<file path="src/rtl/tuple_extract_pkg.sv">
// Shared definitions for the tuple extractor.
// The parser FSM state encoding, the GMII framing bytes and the tuple
// geometry (12 address bytes forming a 96-bit {dst MAC, src MAC} tuple).
package tuple_extract_pkg;

  typedef enum logic [2:0] {
    ST_IDLE,
    ST_PREAMBLE,
    ST_ADDR,
    ST_WAIT_ACK,
    ST_DRAIN
  } state_e;

  localparam logic [7:0] PREAMBLE_BYTE = 8'h55;
  localparam logic [7:0] SFD_BYTE      = 8'hD5;
  localparam int         ADDR_BYTES    = 12;
  localparam int         TUPLE_W       = 96;
  localparam int         IDX_W         = 4;

endpackage

</file>
<file path="src/rtl/sat_counter.sv">
// Saturating event counter.
// Ports:
//   clk_i   clock, rising edge
//   rst_ni  asynchronous active-low reset, clears the count
//   inc_i   number of events this cycle (0..3)
//   cnt_o   current count; sticks at all-ones instead of wrapping
module sat_counter #(
  parameter int W = 16
) (
  input  logic         clk_i,
  input  logic         rst_ni,
  input  logic [1:0]   inc_i,
  output logic [W-1:0] cnt_o
);

  logic [W-1:0] cnt_q;
  logic [W-1:0] cnt_d;
  logic [W:0]   sum;

  // One extra bit catches the carry out so we can clamp rather than wrap.
  always_comb begin
    sum   = {1'b0, cnt_q} + (W+1)'(inc_i);
    cnt_d = sum[W] ? {W{1'b1}} : sum[W-1:0];
  end

  // Count register.
  always_ff @(posedge clk_i or negedge rst_ni) begin
    if (!rst_ni) begin
      cnt_q <= '0;
    end else begin
      cnt_q <= cnt_d;
    end
  end

  assign cnt_o = cnt_q;

endmodule

</file>
<file path="src/rtl/tuple_extract.sv">
// Per-port GMII receive parser feeding the flow-lookup stage.
// Extracts {dst MAC, src MAC} from each frame, runs the req/ack lookup
// handshake and presents the forwarding bitmap as a one-cycle result.
// Ports:
//   sys_clk, sys_rst_n      clock / asynchronous active-low reset
//   gmii_rx_dv, gmii_rxd    GMII receive stream (synchronous to sys_clk)
//   req, tuple              lookup request (level) and 96-bit key
//   ack, fwd_port           lookup acknowledge and returned bitmap
//   res_valid, res_port,    one-cycle result pulse, bitmap, and timeout flag
//   res_drop
//   cnt_runt, cnt_drop      saturating counters: runts/bad preambles, and
//                           frames lost to ack timeout or overrun
module tuple_extract
  import tuple_extract_pkg::*;
#(
  parameter int ACK_TIMEOUT = 16,
  parameter int CNT_W       = 16
) (
  input  logic             sys_clk,
  input  logic             sys_rst_n,
  input  logic             gmii_rx_dv,
  input  logic [7:0]       gmii_rxd,
  output logic             req,
  output logic [95:0]      tuple,
  input  logic             ack,
  input  logic [3:0]       fwd_port,
  output logic             res_valid,
  output logic [3:0]       res_port,
  output logic             res_drop,
  output logic [CNT_W-1:0] cnt_runt,
  output logic [CNT_W-1:0] cnt_drop
);

  localparam logic [7:0]       TO_LAST  = 8'(ACK_TIMEOUT - 1);
  localparam logic [IDX_W-1:0] IDX_LAST = IDX_W'(ADDR_BYTES - 1);

  state_e             state_q, state_d;
  logic [IDX_W-1:0]   byteIdx_q, byteIdx_d;
  logic [7:0]         toCnt_q, toCnt_d;
  logic               req_q, req_d;
  logic [TUPLE_W-1:0] tuple_q, tuple_d;
  logic               resValid_q, resValid_d;
  logic [3:0]         resPort_q, resPort_d;
  logic               resDrop_q, resDrop_d;
  logic               rxDvPrev_q;
  logic [1:0]         runtInc;
  logic [1:0]         dropInc;

  // Next-state and output decode for the frame parser / lookup handshake.
  always_comb begin
    state_d    = state_q;
    byteIdx_d  = byteIdx_q;
    toCnt_d    = toCnt_q;
    req_d      = req_q;
    tuple_d    = tuple_q;
    resValid_d = 1'b0;
    resPort_d  = resPort_q;
    resDrop_d  = resDrop_q;
    runtInc    = 2'd0;
    dropInc    = 2'd0;

    case (state_q)
      ST_IDLE: begin
        if (gmii_rx_dv) begin
          if (gmii_rxd == PREAMBLE_BYTE) begin
            state_d = ST_PREAMBLE;
          end else begin
            runtInc = 2'd1;
            state_d = ST_DRAIN;
          end
        end
      end

      ST_PREAMBLE: begin
        if (!gmii_rx_dv) begin
          runtInc = 2'd1;
          state_d = ST_IDLE;
        end else if (gmii_rxd == SFD_BYTE) begin
          byteIdx_d = '0;
          state_d   = ST_ADDR;
        end else if (gmii_rxd != PREAMBLE_BYTE) begin
          runtInc = 2'd1;
          state_d = ST_DRAIN;
        end
      end

      ST_ADDR: begin
        if (!gmii_rx_dv) begin
          runtInc = 2'd1;
          state_d = ST_IDLE;
        end else begin
          // Byte idx lands in tuple[95-8*idx -: 8]; constant bases keep
          // this a plain byte-enable mux.
          for (int i = 0; i < ADDR_BYTES; i++) begin
            if (byteIdx_q == IDX_W'(i)) begin
              tuple_d[TUPLE_W-1-8*i -: 8] = gmii_rxd;
            end
          end
          if (byteIdx_q == IDX_LAST) begin
            byteIdx_d = '0;
            toCnt_d   = '0;
            req_d     = 1'b1;
            state_d   = ST_WAIT_ACK;
          end else begin
            byteIdx_d = byteIdx_q + 1'b1;
          end
        end
      end

      ST_WAIT_ACK: begin
        // A new frame starting while the lookup is outstanding cannot be
        // parsed; count it and let DRAIN swallow it afterwards.
        if (gmii_rx_dv && !rxDvPrev_q) begin
          dropInc = dropInc + 2'd1;
        end
        if (ack) begin
          req_d      = 1'b0;
          resValid_d = 1'b1;
          resPort_d  = fwd_port;
          resDrop_d  = 1'b0;
          state_d    = gmii_rx_dv ? ST_DRAIN : ST_IDLE;
        end else if (toCnt_q == TO_LAST) begin
          req_d      = 1'b0;
          resValid_d = 1'b1;
          resPort_d  = 4'd0;
          resDrop_d  = 1'b1;
          dropInc    = dropInc + 2'd1;
          state_d    = gmii_rx_dv ? ST_DRAIN : ST_IDLE;
        end else begin
          toCnt_d = toCnt_q + 8'd1;
        end
      end

      ST_DRAIN: begin
        if (!gmii_rx_dv) begin
          state_d = ST_IDLE;
        end
      end

      default: begin
        state_d = ST_IDLE;
      end
    endcase
  end

  // State and registered outputs.
  always_ff @(posedge sys_clk or negedge sys_rst_n) begin
    if (!sys_rst_n) begin
      state_q    <= ST_IDLE;
      byteIdx_q  <= '0;
      toCnt_q    <= '0;
      req_q      <= 1'b0;
      tuple_q    <= '0;
      resValid_q <= 1'b0;
      resPort_q  <= 4'd0;
      resDrop_q  <= 1'b0;
      rxDvPrev_q <= 1'b0;
    end else begin
      state_q    <= state_d;
      byteIdx_q  <= byteIdx_d;
      toCnt_q    <= toCnt_d;
      req_q      <= req_d;
      tuple_q    <= tuple_d;
      resValid_q <= resValid_d;
      resPort_q  <= resPort_d;
      resDrop_q  <= resDrop_d;
      rxDvPrev_q <= gmii_rx_dv;
    end
  end

  sat_counter #(.W(CNT_W)) u_cnt_runt (
    .clk_i  (sys_clk),
    .rst_ni (sys_rst_n),
    .inc_i  (runtInc),
    .cnt_o  (cnt_runt)
  );

  sat_counter #(.W(CNT_W)) u_cnt_drop (
    .clk_i  (sys_clk),
    .rst_ni (sys_rst_n),
    .inc_i  (dropInc),
    .cnt_o  (cnt_drop)
  );

  assign req       = req_q;
  assign tuple     = tuple_q;
  assign res_valid = resValid_q;
  assign res_port  = resPort_q;
  assign res_drop  = resDrop_q;

endmodule
</file>
<file path="config.mk">
export PLATFORM = asap7
export DESIGN_NAME = tuple_extract
export DESIGN_NICKNAME = d
export VERILOG_FILES = /design/src/rtl/tuple_extract_pkg.sv /design/src/rtl/sat_counter.sv /design/src/rtl/tuple_extract.sv
export SDC_FILE = /design/constraint.sdc
export NUM_CORES = 1
export LEC_CHECK = 0
export BUFFER_PORTS_ARGS = -buffer_cell BUFx4_ASAP7_75t_R
export CORE_MARGIN = 1.5
export CORE_UTILIZATION = 50
export CORNER = TC
export CTS_CLUSTER_DIAMETER = 30
export DETAILED_ROUTE_END_ITERATION = 10
export HOLD_SLACK_MARGIN = 5.0
export PLACE_DENSITY_LB_ADDON = 0.1
export SETUP_SLACK_MARGIN = 10.0
export SKIP_CTS_REPAIR_TIMING = 1
export SLEW_MARGIN = 20
export SYNTH_ARGS = -nofsm -noshare
export SYNTH_HDL_FRONTEND = slang
export SYNTH_SLANG_ARGS = --single-unit
</file>
<file path="constraint.sdc">
# times in ps, capacitances in fF
create_clock -name sys_clk -period 1330 [get_ports sys_clk]
set_input_delay 133 -clock sys_clk [delete_from_list [all_inputs] [get_ports sys_clk]]
set_output_delay 133 -clock sys_clk [all_outputs]
set_load 2 [all_outputs]
</file>
==> impl_metrics.ini <==
[placement]
globalplace.congestion = 0.5323
dpl_worst_slack_ps = 753.9
placed_cell_area_um2 = 129.8
dp.final_hpwl_um = 1559
portBuffers = 150

[timing]
setup_tns_ps = 0
max_freq_mhz = 1828
skew_ps = 5.117
drv_slew = 0
setup_violations = 0
rsz0062_at_grt = no
finalWorstSetupSlack_ps = 783.0
post-route-min-period_ps = 547.0
fin_crit_sh = 0.4113
maxSlewHeadroom = 0.4172
hold_violations = 0
worst_slew_pin_slew_ps = 186.5

[synth]
ys_dominant_reg_cell = DFFASRHQNx1
yosysSeqAreaShare = 0.5296
avgSynthCellArea_um2 = 0.1393
synth_compound_area_frac = 0.1719
netlist_area_um2 = 108.1
ys_ff_latch = 151
yosysTopAreaCell = DFFASRHQNx1
synth-simple-area-share = 0.1863
yosysTopAreaCellShare = 0.5296
synth_xor_area_frac = 0.01187
synthTopCellsByArea = DFFASRHQNx1 (53%), AO21x1 (9.1%), INVx1 (6.6%)
synthAdderAreaFrac = 0.001889
yosysWarnings = 1
synth_comb_area_leader = simple AND/OR/NAND/NOR gates
synth_async_sr_flop_share = 1.000
synth_cell_types = 36
netlist_instances = 776

[route]
dr.pass1.iters = 4
num_vias = 7518
via_per_inst = 6.387
drtIter0Drc = 213
drtAntennaViolNets = 0
drc_errors = 0
wire_per_inst_um = 1.890
routed_wl_um = 2225

[setup_path]
cpPeakStageDelay_ps = 84
endpoint_kind = register
path_common_cell = OR3x1
crit_chain = INVx1 -> OR3x1 -> NOR2x1 -> AND3x1 -> FAx1 -> OR5x1 -> OR4x1 -> OR2x2 -> OR3x1 -> NAND2x1 -> OA21x2
cp_max_fo = 10
crit_arrival_ps = 611
crit_path_start_kind = register
r2r_slack_ps = 783
path_class = reg -> reg
critical-path-slowest-cell = DFFASRHQNx1
crit_required_ps = 1394

[worst_hold_path]
hold_class = in -> async

[floorplanning]
ios = 151
die_h_um = 17.70
core-area_um2 = 214.2
die_w_um = 17.70
start_util = 0.5047
row_count = 54
fp.dieArea_um2 = 313.4

[status]
outcome = complete, no violations

[global_route]
grt_overflow_total = 0
grt_pass1_wl_um = 3559
grt.total_usage = 0.08628
grt_pass1_vias = 6780
grt_max_degree = 96

[clocking]
clockRootBuffer = BUFx4
clock_latency_ps = 83
h-tree-depth = 4
clockBufferDepth = 2
cts_tree = done
cts.sinks = 151
clk_transition_reported_paths_ps = 16
cts_buffers = 17

[layout]
antenna_cells = 0
nets = 1073
synthToLayoutAreaGrowth_pct = 26.37
drive_above_1_share = 0.2451
final_area_um2 = 136.6
fin_util = 0.6378
layout_commonest_cell = INVx1
fill_cells = 1177
final_cell_mix = INVx1 (163), DFFASRHQNx1 (151), TIEHIx1 (151), BUFx4 (151), AO21x1 (113)

[pwr]
p_per_area_nw_per_um2 = 3329
peakVddDrop_mv = 1.255
power_leakage_nw = 119.6
finalPower_uw = 454.7

[run]
maxCapViolations = 0
Yosys cell counts (3+ instances only):
library cell,instances
INVx1,163
DFFASRHQNx1,151
AO21x1,113
NOR2x1,80
OR3x1,39
BUFx2,32
NAND2x1,29
AND3x1,23
OA21x2,22
AND2x2,20
OAI21x1,20
OR2x2,12
AND4x1,8
AOI21x1,8
BUFx3,7
AO21x2,6
OR4x1,6
XNOR2x2,6
AO32x1,5
AO31x2,4
OR5x1,3
metrics by stage:
| stage | hold slack (ps) | std cells |
|---|---|---|
| 2_1_floorplan | 59.39 | 926 |
| 3_3_place_gp | 62.71 | 1143 |
| 3_5_place_dp | 62.76 | 1143 |
| 4_1_cts | 63.19 | 1175 |
| 5_1_grt | 43.55 | 1177 |
| 6_report | 49.63 | 1177 |
kinds of logic after synthesis:
group           count (synthesis)
compound gates                184
fa+ha+maj                       1
flops                         151
xor+xnor                        8
buf+inv                       207
other cells                     1
simple gates                  224
worst paths after layout:
check	startpoint	to	cells past startpoint
max	state_q[2]	u_cnt_drop.cnt_o[12]	11
min	sys_rst_n	tuple[95]	1
max reg2reg	state_q[2]	u_cnt_drop.cnt_o[12]	11
min reg2reg	toCnt_q[6]	toCnt_q[6]	1
max in group asynchronous	sys_rst_n	toCnt_q[7]	3
min in group sys_clk	toCnt_q[6]	toCnt_q[6]	1
worst max-delay path: cells and delay by family (launching register included):
kind	cells	cell delay, ps
AO/OA/AOI/OAI	1	24
adder cells (fa/ha/maj)	1	38
AND/OR/NAND/NOR	8	343
flip-flops	1	84
buffers and inverters	1	36
sequential cells by signal (all words and copies together), names as in the netlist:
signal	count
state_q	3
rxDvPrev_q	1
u_cnt_runt.cnt_o	16
tuple	96
res_valid	1
u_cnt_drop.cnt_o	16
res_drop	1
res_port	4
req	1
byteIdx_q	4
toCnt_q	8
routing by layer:
| metal | wire length [µm] | global-route usage | up-vias |
|---|---|---|---|
| M5 | 61 | 0.02150 | 0 |
| M6 | 0 | 0 | 0 |
| M1 | - | - | 2850 |
| M2 | 878 | 0.2105 | 4086 |
| M4 | 234 | 0.03263 | 88 |
| M3 | 1050 | 0.1614 | 494 |
| M7 | 0 | 0 | - |
report_power, final:
group          leakage [nW]  internal [mW]  switching, mW
clock network          7.89         0.0741         0.0566
logic                  84.6         0.0792         0.0717
registers              27.2          0.151         0.0215
final cells by class:
class | instances | area [µm²] | share of cell area
Clock buffer | 23 | 4.534 | 0.03320
Clock inverter | 9 | 1.341 | 0.009821
Inverter | 165 | 7.246 | 0.05305
Multi-Input combinational cell | 417 | 40.20 | 0.2943
Sequential cell | 151 | 57.24 | 0.4191
Tap cell | 108 | 3.149 | 0.02306
Tie cell | 151 | 6.605 | 0.04836
Timing Repair Buffer | 153 | 16.27 | 0.1191
(Power assumes the default switching activity.)
